File: config.mk
export PLATFORM = ihp-sg13g2
export DESIGN_NAME = muldiv_controller
export DESIGN_NICKNAME = d
export VERILOG_FILES = /design/src/rtl/muldiv_controller.sv
export SDC_FILE = /design/constraint.sdc
export NUM_CORES = 1
export LEC_CHECK = 0
export BUFFER_PORTS_ARGS = -buffer_cell sg13g2_buf_4
export CAP_MARGIN = 20
export CORE_UTILIZATION = 45
export DETAILED_ROUTE_END_ITERATION = 10
export PLACE_DENSITY = 0.66
export SLEW_MARGIN = 20
export SYNTH_ARGS = -nofsm -noshare
export SYNTH_HDL_FRONTEND = slang
export SYNTH_SLANG_ARGS = --single-unit
File: constraint.sdc
create_clock -name clk -period 9.07 [get_ports clk]
set_input_delay 0.4535 -clock clk [delete_from_list [all_inputs] [get_ports clk]]
set_output_delay 0.4535 -clock clk [all_outputs]
set_load 0.02 [all_outputs]
File: src/rtl/muldiv_controller.sv
// Iterative RV32M/RV64M multiply/divide unit with valid/ready handshakes on both sides.
// Shift-add multiply and restoring divide, one bit per cycle; sign fix-up on DONE entry.
module muldiv_controller #(
    parameter int XLEN   = 32,
    parameter bit DIV_EN = 1'b1
) (
    input  logic            clk,
    input  logic            rst_n,
    input  logic            kill,
    input  logic            in_valid,
    output logic            in_ready,
    input  logic [3:0]      instType,
    input  logic [2:0]      func3,
    input  logic [6:0]      func7,
    input  logic [XLEN-1:0] rs1_val,
    input  logic [XLEN-1:0] rs2_val,
    output logic            out_valid,
    input  logic            out_ready,
    output logic [XLEN-1:0] result,
    output logic            out_err,
    output logic            busy
);

    localparam logic [3:0]      INST_R_TYPE = 4'b0001;
    localparam int              CW          = $clog2(XLEN + 1);
    localparam logic [XLEN-1:0] MIN_NEG     = {1'b1, {(XLEN-1){1'b0}}};

    typedef enum logic [1:0] {IDLE, CALC, DONE} state_t;

    state_t            state;
    logic [CW-1:0]     cnt;
    logic [2:0]        op;
    logic              neg_q;
    logic              neg_r;
    logic [2*XLEN-1:0] acc;
    logic [XLEN-1:0]   mcand;
    logic [XLEN-1:0]   quo;
    logic [XLEN-1:0]   dvsr;
    logic [XLEN:0]     rem;

    function automatic logic [XLEN-1:0] negate_x(input logic [XLEN-1:0] v, input logic neg);
        return neg ? -v : v;
    endfunction

    function automatic logic [2*XLEN-1:0] negate_2x(input logic [2*XLEN-1:0] v, input logic neg);
        return neg ? -v : v;
    endfunction

    logic            legal;
    logic            div_op;
    logic            sgn_div;
    logic            a_neg;
    logic            b_neg;
    logic            div_zero;
    logic            div_ovf;
    logic [XLEN-1:0] mag_a;
    logic [XLEN-1:0] mag_b;

    always_comb begin
        div_op   = func3[2];
        legal    = (instType == INST_R_TYPE) && (func7 == 7'b0000001) && (!div_op || DIV_EN);
        sgn_div  = div_op && !func3[0];
        // MULH signs both operands, MULHSU only rs1; MUL/MULHU are unsigned
        a_neg    = ($signed(rs1_val) < 0) && (div_op ? sgn_div : (func3 == 3'b001 || func3 == 3'b010));
        b_neg    = ($signed(rs2_val) < 0) && (div_op ? sgn_div : (func3 == 3'b001));
        div_zero = (rs2_val == '0);
        div_ovf  = sgn_div && (rs1_val == MIN_NEG) && (rs2_val == '1);
        mag_a    = negate_x(rs1_val, a_neg);
        mag_b    = negate_x(rs2_val, b_neg);
    end

    logic [XLEN:0]     mul_sum;
    logic [2*XLEN-1:0] acc_step;
    logic [XLEN+1:0]   div_shift;
    logic [XLEN+1:0]   div_diff;
    logic [XLEN:0]     rem_step;
    logic [XLEN-1:0]   quo_step;
    logic [2*XLEN-1:0] prod_fin;
    logic [XLEN-1:0]   calc_res;

    always_comb begin
        mul_sum   = {1'b0, acc[2*XLEN-1:XLEN]} + (acc[0] ? {1'b0, mcand} : '0);
        acc_step  = {mul_sum, acc[XLEN-1:1]};
        div_shift = {rem, quo[XLEN-1]};
        div_diff  = div_shift - {2'b00, dvsr};
        rem_step  = div_diff[XLEN+1] ? div_shift[XLEN:0] : div_diff[XLEN:0];
        quo_step  = {quo[XLEN-2:0], ~div_diff[XLEN+1]};
        prod_fin  = negate_2x(acc_step, neg_q);
        if (op[2])
            calc_res = op[1] ? negate_x(rem_step[XLEN-1:0], neg_r) : negate_x(quo_step, neg_q);
        else
            calc_res = (op[1:0] == 2'b00) ? prod_fin[XLEN-1:0] : prod_fin[2*XLEN-1:XLEN];
    end

    always_ff @(posedge clk) begin
        if (!rst_n) begin
            state     <= IDLE;
            cnt       <= '0;
            op        <= '0;
            neg_q     <= 1'b0;
            neg_r     <= 1'b0;
            acc       <= '0;
            mcand     <= '0;
            quo       <= '0;
            dvsr      <= '0;
            rem       <= '0;
            out_valid <= 1'b0;
            result    <= '0;
            out_err   <= 1'b0;
        end else if (kill) begin
            state     <= IDLE;
            out_valid <= 1'b0;
            out_err   <= 1'b0;
        end else begin
            case (state)
                IDLE: begin
                    if (in_valid) begin
                        op      <= func3;
                        out_err <= 1'b0;
                        if (!legal) begin
                            state     <= DONE;
                            out_valid <= 1'b1;
                            result    <= '0;
                            out_err   <= 1'b1;
                        end else if (div_op && div_zero) begin
                            state     <= DONE;
                            out_valid <= 1'b1;
                            result    <= func3[1] ? rs1_val : '1;
                        end else if (div_ovf) begin
                            state     <= DONE;
                            out_valid <= 1'b1;
                            result    <= func3[1] ? '0 : rs1_val;
                        end else begin
                            state <= CALC;
                            cnt   <= CW'(XLEN);
                            neg_q <= a_neg ^ b_neg;
                            neg_r <= a_neg;
                            mcand <= mag_b;
                            acc   <= {{XLEN{1'b0}}, mag_a};
                            rem   <= '0;
                            quo   <= mag_a;
                            dvsr  <= mag_b;
                        end
                    end
                end
                CALC: begin
                    cnt <= cnt - 1'b1;
                    if (op[2]) begin
                        rem <= rem_step;
                        quo <= quo_step;
                    end else begin
                        acc <= acc_step;
                    end
                    if (cnt == CW'(1)) begin
                        state     <= DONE;
                        out_valid <= 1'b1;
                        result    <= calc_res;
                    end
                end
                DONE: begin
                    if (out_ready) begin
                        state     <= IDLE;
                        out_valid <= 1'b0;
                    end
                end
                default: state <= IDLE;
            endcase
        end
    end

    assign in_ready = (state == IDLE);
    assign busy     = (state != IDLE);

endmodule

==> flow_summary.ini, run 1 <==
[power]
power_uw = 2340
cellPowerDensity_nw_per_um2 = 55.0
p_leak_uw = 2.97
vdd_drop_max_mv = 4.14

[route]
wl_metal4_um = 6570
num_vias = 23167
wl_metal3_um = 48300
drc = 0
wl_per_cell_um = 29.6
wirelength_um = 104000
dr.pass1.iters = 7
viasPerCell = 6.58
wl_metal2_um = 49300
drtIter0Drc = 1614
final_antenna_net_count = 0

[yosys]
synth_cell_types = 38
post_synth.cell_area_avg_um2 = 11.9
synth_seq_area_share_pct = 25.5
synth_comb_area_leader = simple AND/OR/NAND/NOR gates
synth_area_leader_cell = dfrbpq_1
synth_cells = 3371
synthTopCellsByArea = dfrbpq_1 25%, nor2_1 9.1%, xnor2_1 7.0%
yosysWarnings = 1
synth_xor_area_share_pct = 9.80
syn_area_um2 = 40000
synth.area.mux_share_pct = 1.04
synth-main-ff-cell = dfrbpq_1
yosysTopAreaCellShare_pct = 25.5
synth_simple_gate_area_share_pct = 31.9
yosys_register_bits = 208
synth_compound_area_share_pct = 19.9

[sta]
setup_tns_ns = 0
drv_fanout = 0
tightestPinTransition_ns = 0.680
finalHoldViolations = 0
post-route-period-util_pct = 51.2
finClkSkew_ns = 0.00994
slew_violations = 0
rsz0062_at_grt = false
slew_headroom_pct = 72.9
finalCriticalPeriod_ns = 4.64
worst_hold_slack_ns = 0.302
setup_viol = 0
fmax_ghz = 0.215

[critical_path]
worstSetupStartpointType = register
end_kind = register
cp_slowest_cell = nor3_1
cp_cell_sequence = buf_1 -> nor2b_2 -> a221oi_1 -> o21ai_1 -> a21o_1 -> a221oi_1 -> nor3_1 -> o21ai_1 -> buf_1 -> a21oi_2 -> xnor2_1 -> nand3_1 -> nor4_2 -> nand4_1 -> nor4_2 -> nor4_1 -> nor4_2 -> a21oi_1
r2r_slack_ns = 4.43
critPathArrivalTime_ns = 4.78
crit_path_frequent_cell = nor4_2
cpPeakStageDelay_ns = 0.47
cp.required_ns = 9.21
crit_fanout = 8
crit_type = reg -> reg

[grt]
grt_pass1_wl_um = 156000
grt_max_degree = 9
grtUsageTotal_pct = 12.0
grt_antenna_before_repair = 0
grt_overflow = 0
first_global_vias = 22138

[finish]
syn_to_final_growth_pct = 6.35
layout.nets = 3606
antenna_cells = 0
drive_gt1_share_pct = 5.25

[cts]
clock_latency_ns = 0.27
cts-resized-gates = 0
postCtsHoldBufs = 0
cts.path.max_buffers = 3
clk_pin_slew_worst_paths_ns = 0.03
clockRootBuffer = buf_16
clock-sinks = 208
h-tree-depth = 2
tritoncts = done
numCtsBuffers = 31
post-cts-setup-buffers = 0

[floorplan]
die_h_um = 333
start_util_pct = 45.6
fp-row-count = 78
die_area_um2 = 111000
die_w_um = 333
design.core.area_um2 = 87700
num_tap_cells = 0
ios = 119

[placement]
io_buffers = 118
place_hpwl_um = 86100
gp_congestion = 0.526

[status]
outcome = finished clean

[min_path]
worstHoldPathType = reg -> reg

[job]
maxCapViolations = 0
[through the flow]
stage / utilization, % / instances / worst slack, ns / instance area, um2
2_1_floorplan: - / 3578 / 6.10 / 41500
3_3_place_gp: 46.8 / 3490 / 4.61 / 41000
3_5_place_dp: 46.8 / 3490 / 4.58 / 41000
4_1_cts: 48.5 / 3523 / 4.55 / 42500
5_1_grt: 48.5 / 3523 / 4.09 / 42500
6_report: 48.5 / 3523 / 4.43 / 42500
[path summary, 6_finish.rpt]
check	start	to	depth (start not counted)
max	dvsr[0]$_SDFFE_PN0P_	result[31]$_SDFFE_PN0P_	18
min	cnt[4]$_SDFFE_PN0P_	cnt[4]$_SDFFE_PN0P_	2
max reg2reg	dvsr[0]$_SDFFE_PN0P_	result[31]$_SDFFE_PN0P_	18
min reg2reg	cnt[4]$_SDFFE_PN0P_	cnt[4]$_SDFFE_PN0P_	2
[Yosys cell counts, types with 77 or more instances]
library cell    n
nor2_1        503
buf_1         363
a21oi_1       306
nand2_1       304
o21ai_1       291
dfrbpq_1      208
xnor2_1       193
nor3_1        130
inv_1         110
a22oi_1        94
nand3_1        88
xor2_1         77
[metal layers]
layer / vias up / GRT usage, % / part of all wire (%)
Metal1: 11525 / - / -
Metal2: 10759 / 28.2 / 47
Metal3: 863 / 20.1 / 46
Metal4: 20 / 0.298 / 6.3
Metal5: - / 0 / 0.14
[kinds of logic after synthesis]
group | Yosys count
simple gates | 1479
compound gates | 801
buf+inv | 589
xor+xnor | 270
flops | 208
mux | 23
other cells | 1
[final cells by class]
| class | count | area (um2) |
|---|---|---|
| multi-input combinational | 2573 | 25100 |
| tie | 208 | 1510 |
| inverter | 112 | 613 |
| clock buffer | 33 | 1500 |
| timing repair buffer | 389 | 3680 |
| fill | 5488 | 45200 |
| sequential | 208 | 10200 |
[report_power, final]
part	switching [uW]	internal [uW]	total (uW)
logic	143	82.8	227
registers	12.2	1270	1280
clock network	303	529	834
total	458	1880	2340
[flip-flops by register name, indices dropped and copies added, names as in the netlist]
| name | cells |
|---|---|
| dvsr | 32 |
| out_err | 1 |
| result | 32 |
| acc | 64 |
| cnt | 6 |
| neg_r | 1 |
| op | 3 |
| neg_q | 1 |
| out_valid | 1 |
| rem | 33 |
| state | 2 |
| quo | 32 |
[cells in the final DEF (no fill, tap or decap), types with 17 or more instances in the layout]
cell | netlist | final
nand3_1 | 88 | 88
a21oi_1 | 306 | 306
xnor2_1 | 193 | 193
nor2b_1 | 53 | 53
or2_1 | 54 | 54
o21ai_1 | 291 | 291
a22oi_1 | 94 | 94
nand3b_1 | 20 | 20
a221oi_1 | 60 | 60
xor2_1 | 77 | 77
mux2_1 | 23 | 23
and3_1 | 20 | 20
and4_1 | 17 | 17
nor2_1 | 503 | 503
a21o_1 | 43 | 43
buf_4 | 28 | 118
nand2b_1 | 67 | 67
nor3_1 | 130 | 130
dfrbpq_1 | 208 | 208
buf_16 | 0 | 33
buf_1 | 363 | 271
and2_1 | 52 | 52
nor4_1 | 49 | 49
nand2_1 | 304 | 304
nand4_1 | 55 | 55
tiehi | 1 | 208
or3_1 | 29 | 29
inv_1 | 110 | 110
[critical path, delay by kind of cell (launching register included)]
family	cells	cell delay, ns
AOI/OAI and AO/OA	7	1.36
xor gates and xnor gates	1	0.21
DFF	1	0.24
and+or+nand+nor	8	2.27
buffers and inverters	2	0.43
Power figures use the tool's default switching activity.
==> run 2: changes to the inputs <==
--- a/config.mk
+++ b/config.mk
@@ -9,7 +9,7 @@
 export CAP_MARGIN = 20
 export CORE_UTILIZATION = 45
 export DETAILED_ROUTE_END_ITERATION = 10
-export PLACE_DENSITY = 0.66
+export PLACE_DENSITY = 0.68
 export SLEW_MARGIN = 20
 export SYNTH_ARGS = -nofsm -noshare
 export SYNTH_HDL_FRONTEND = slang
==> constraint.sdc (replaced) <==
create_clock -name clk -period 3.8 [get_ports clk]
set_input_delay 0.19 -clock clk [delete_from_list [all_inputs] [get_ports clk]]
set_output_delay 0.19 -clock clk [all_outputs]
set_load 0.02 [all_outputs]
==> flow_summary.ini, run 2 (synthesis results as in run 1) <==
[finish]
regMostFlops = acc
syn_to_final_growth_pct = 8.20
utilization_pct = 49.3
drive_gt1_share_pct = 5.88
antenna_cells = 0
largest_register_ffs = 64
mostFrequentLayoutCells = 503 x nor2_1, 331 x buf_1, 306 x a21oi_1, 304 x nand2_1, 291 x o21ai_1
layout.nets = 3691
num-fill-cells = 5465
mostFrequentLayoutCell = nor2_1
reg_top3 = acc (64), rem (33)

[critical_path]
cp_cell_sequence = buf_4 -> nor4_2 -> and4_1 -> nand4_1 -> nor4_2 -> nand3b_1 -> nor4_2 -> and4_2 -> nor3_1 -> a221oi_1 -> nand2_1 -> buf_1 -> a221oi_1 -> nand2_1 -> nor4_2 -> a21oi_1
cp.required_ns = 3.95
crit_fanout = 8
cp_slowest_cell = and4_2
crit_type = in -> reg
worstSetupStartpointType = input pin
crit_path_frequent_cell = nor4_2
critPathArrivalTime_ns = 3.71
end_kind = register
cpPeakStageDelay_ns = 0.35

[route]
drtIter0Drc = 1615
dr.pass1.iters = 5
drc = 0
final_antenna_net_count = 0
num_vias = 23598
viasPerCell = 6.54
wl_per_cell_um = 29.6
wirelength_um = 107000

[placement]
io_buffers = 118
dp_slack_ns = -0.0742
gp_congestion = 0.549
place_hpwl_um = 88300

[min_path]
worstHoldPathType = in -> reg

[status]
outcome = finished clean

[sta]
fmax_ghz = 0.281
slew_headroom_pct = 80.9
finalHoldViolations = 0
drv_fanout = 0
fin_ws_ns = 0.237
setup_viol = 0
post-route-period-util_pct = 93.8
finClkSkew_ns = 0.0133
rsz0062_at_grt = false
tightestPinTransition_ns = 0.479
slew_violations = 0
finalCriticalPeriod_ns = 3.56

[floorplan]
design.core.area_um2 = 87700
fp-row-count = 78
start_util_pct = 45.6
die_h_um = 333
ios = 119
die_w_um = 333
die_area_um2 = 111000
num_tap_cells = 0

[grt]
grt_antenna_before_repair = 1
first_global_vias = 22542
grt_overflow = 0
grt_pass1_wl_um = 159000
grt_max_degree = 9
grtUsageTotal_pct = 12.2

[cts]
postCtsHoldBufs = 0
numCtsBuffers = 31
cts.path.max_buffers = 3
clock-sinks = 208
clock_latency_ns = 0.27
tritoncts = done
clockRootBuffer = buf_16
h-tree-depth = 2
clk_pin_slew_worst_paths_ns = 0.03

[power]
vdd_drop_max_mv = 3.31
cellPowerDensity_nw_per_um2 = 130
p_leak_uw = 2.93

[job]
maxCapViolations = 0
[run 2: cell types whose count changed in the layout (fill, tap and decap cells not counted), sizes merged]
cell	before	now
buf	422	507
[run 2: final timing paths]
kind	from	end	slack (ns)	depth (start not counted)
min	in_valid	out_err$_SDFFE_PP0P_	0.13	3
max reg2reg	dvsr[0]$_SDFFE_PN0P_	result[21]$_SDFFE_PN0P_	0.25	19
max	rs2_val[0]	result[31]$_SDFFE_PN0P_	0.24	16
min reg2reg	out_err$_SDFFE_PP0P_	out_err$_SDFFE_PP0P_	0.29	2
[run 2: cell type report]
cell class	count	area (um2)	area share, %
Clock buffer	33	1500	3.46
Inverter	112	613	1.42
Multi-Input combinational cell	2573	25100	57.9
Sequential cell	208	10200	23.5
Tie cell	208	1510	3.49
Timing Repair Buffer	474	4410	10.2
[run 2: through the flow]
| stage | hold WS (ns) | instances | TNS (ns) | power (uW) | area (um2) |
|---|---|---|---|---|---|
| 2_1_floorplan | 0.276 | 3578 | 0 | 3420 | 41500 |
| 6_report | 0.128 | 3608 | 0 | 5610 | 43300 |
| 3_5_place_dp | 0.292 | 3571 | -0.154 | 3610 | 41700 |
| 5_1_grt | 0.0867 | 3608 | 0 | 5740 | 43300 |
| 4_1_cts | 0.0796 | 3604 | 0 | 5590 | 43200 |
| 3_3_place_gp | 0.289 | 3571 | -0.289 | 3610 | 41700 |
[run 2: worst max-delay path, delay by kind of cell]
kind	cells	cell delay, ns
and+or+nand+nor	11	2.59
AOI/OAI and AO/OA	3	0.61
buffers and inverters	2	0.31
[run 2: layer usage]
metal | wire length (um) | GRT usage [%] | up-vias
Metal1 | - | - | 11715
Metal2 | 50300 | 28.8 | 10919
Metal3 | 49400 | 20.5 | 951
Metal5 | 191 | 0 | -
Metal4 | 6790 | 0.527 | 13
[run 2: report_power, final]
part	total [uW]	internal [uW]	switching (uW)
clock network	2010	1260	746
registers	3050	3020	30.6
logic	546	202	343
[run 2: repair_timing]
item                                    in CTS  in global routing
hold endpoints to repair                     0                  0
endpoints found under the setup margin       0                 10
gates resized for setup                      0                  3
setup buffers                                0                  4
==> run 3: changes to the inputs <==
--- a/config.mk
+++ b/config.mk
@@ -10,6 +10,7 @@
 export CORE_UTILIZATION = 45
 export DETAILED_ROUTE_END_ITERATION = 10
 export PLACE_DENSITY = 0.68
+export REMOVE_ABC_BUFFERS = 1
 export SLEW_MARGIN = 20
 export SYNTH_ARGS = -nofsm -noshare
 export SYNTH_HDL_FRONTEND = slang
==> flow_summary.ini, run 3 (synthesis results as in run 1) <==
[finish]
regMostFlops = acc
final_cells = 3586
mostFrequentLayoutCell = nor2_1
utilization_pct = 49.2
antenna_cells = 0
num-fill-cells = 5514
drive_gt1_share_pct = 5.88
mostFrequentLayoutCells = 503 x nor2_1, 310 x buf_1, 306 x a21oi_1, 303 x nand2_1, 291 x o21ai_1
syn_to_final_growth_pct = 7.82
largest_register_ffs = 64
layout.nets = 3669
reg_top3 = acc (64), rem (33)

[sta]
tightestPinTransition_ns = 0.598
slew_violations = 0
slew_headroom_pct = 76.2
fmax_ghz = 0.282
post-route-period-util_pct = 93.2
finalHoldViolations = 0
finalCriticalPeriod_ns = 3.54
setup_viol = 0
finClkSkew_ns = 0.00729
drv_fanout = 0

[route]
final_antenna_net_count = 0
num_vias = 23297
dr.pass1.iters = 5
drtIter0Drc = 1657
drc = 0
wirelength_um = 102000
wl_per_cell_um = 28.4
viasPerCell = 6.50

[cts]
clk_pin_slew_worst_paths_ns = 0.03
cts.path.max_buffers = 3
clockRootBuffer = buf_16
clock_latency_ns = 0.27
postCtsHoldBufs = 0
numCtsBuffers = 31
h-tree-depth = 2
clock-sinks = 208
tritoncts = done

[grt]
grt_antenna_before_repair = 0
grtUsageTotal_pct = 11.8
first_global_vias = 22258
grt_pass1_wl_um = 154000
grt_max_degree = 9
grt_overflow = 0

[min_path]
worstHoldPathType = in -> reg

[floorplan]
die_w_um = 333
ios = 119
die_area_um2 = 111000
design.core.area_um2 = 87700
num_tap_cells = 0
die_h_um = 333
start_util_pct = 45.6
fp-row-count = 78

[critical_path]
cp.required_ns = 3.94
crit_type = reg -> reg
critPathArrivalTime_ns = 3.68
crit_fanout = 8
worstSetupStartpointType = register
end_kind = register

[power]
vdd_drop_max_mv = 22.0
p_leak_uw = 2.93
cellPowerDensity_nw_per_um2 = 129
power_uw = 5580

[placement]
gp_congestion = 0.552
io_buffers = 118
place_inst = 3541
place_hpwl_um = 83800

[job]
maxCapViolations = 0

[status]
outcome = finished clean
==> run 3: timing repair <==
item	4_1_cts	5_1_grt
setup endpoints to repair	0	16
gates resized for setup	0	2
setup buffers	0	12
==> run 3: path summary, 6_finish.rpt <==
check                            start                       to  slack [ns]  cells after the start
setup / recovery  dvsr[1]$_SDFFE_PN0P_  result[18]$_SDFFE_PN0P_        0.26                     19
hold / removal                   rst_n   result[7]$_SDFFE_PN0P_        0.12                      2
setup reg to reg  dvsr[1]$_SDFFE_PN0P_  result[18]$_SDFFE_PN0P_        0.26                     19
hold reg to reg    cnt[4]$_SDFFE_PN0P_      cnt[4]$_SDFFE_PN0P_        0.30                      2
==> run 3: through the flow <==
| step | TNS, ns | hold WS [ns] | area, um2 | setup slack (ns) |
|---|---|---|---|---|
| final | 0 | 0.124 | 43100 | 0.259 |
| after global routing | -0.00345 | 0.0702 | 43100 | -0.00345 |
| after CTS | 0 | 0.0756 | 43000 | 0.170 |
| after detailed placement | 0 | 0.298 | 41500 | 0.169 |
| after global placement | 0 | 0.293 | 41500 | 0.166 |
| after floorplan | -34.92 | 0.275 | 37400 | -0.423 |
==> run 3: power by group <==
part           internal (uW)  switching [uW]  total, uW
Sequential              3020            31.9       3050
Clock                   1260             727       1990
Combinational            202             331        534
==> run 3: cell type report <==
cell class	count	area, um2	share of cell area, %
multi-input combinational	2573	25100	58.1
sequential	208	10200	23.6
timing repair buffer	452	4250	9.86
tie	208	1510	3.50
clock buffer	33	1500	3.47
inverter	112	613	1.42
==> run 3: metal layers <==
layer   track usage, %  wire [um]
Metal5               0         58
Metal4           0.447       6630
Metal3            18.6      45300
Metal2            29.0      50000
==> run 3: critical path, cell delays in order, from the launching register on <==
cell and delay, ns:
dfrbpq_1 0.21, nand2b_2 0.14, a221oi_1 0.23, o21ai_1 0.20
a21o_1 0.22, a221oi_1 0.28, nor3_1 0.10, o21ai_1 0.10
buf_1 0.17, buf_2 0.18, a21oi_2 0.10, xnor2_1 0.18
nand3_1 0.20, buf_1 0.16, or4_1 0.27, or3_1 0.19
o21ai_1 0.11, xnor2_1 0.11, a221oi_1 0.19, a21oi_1 0.09
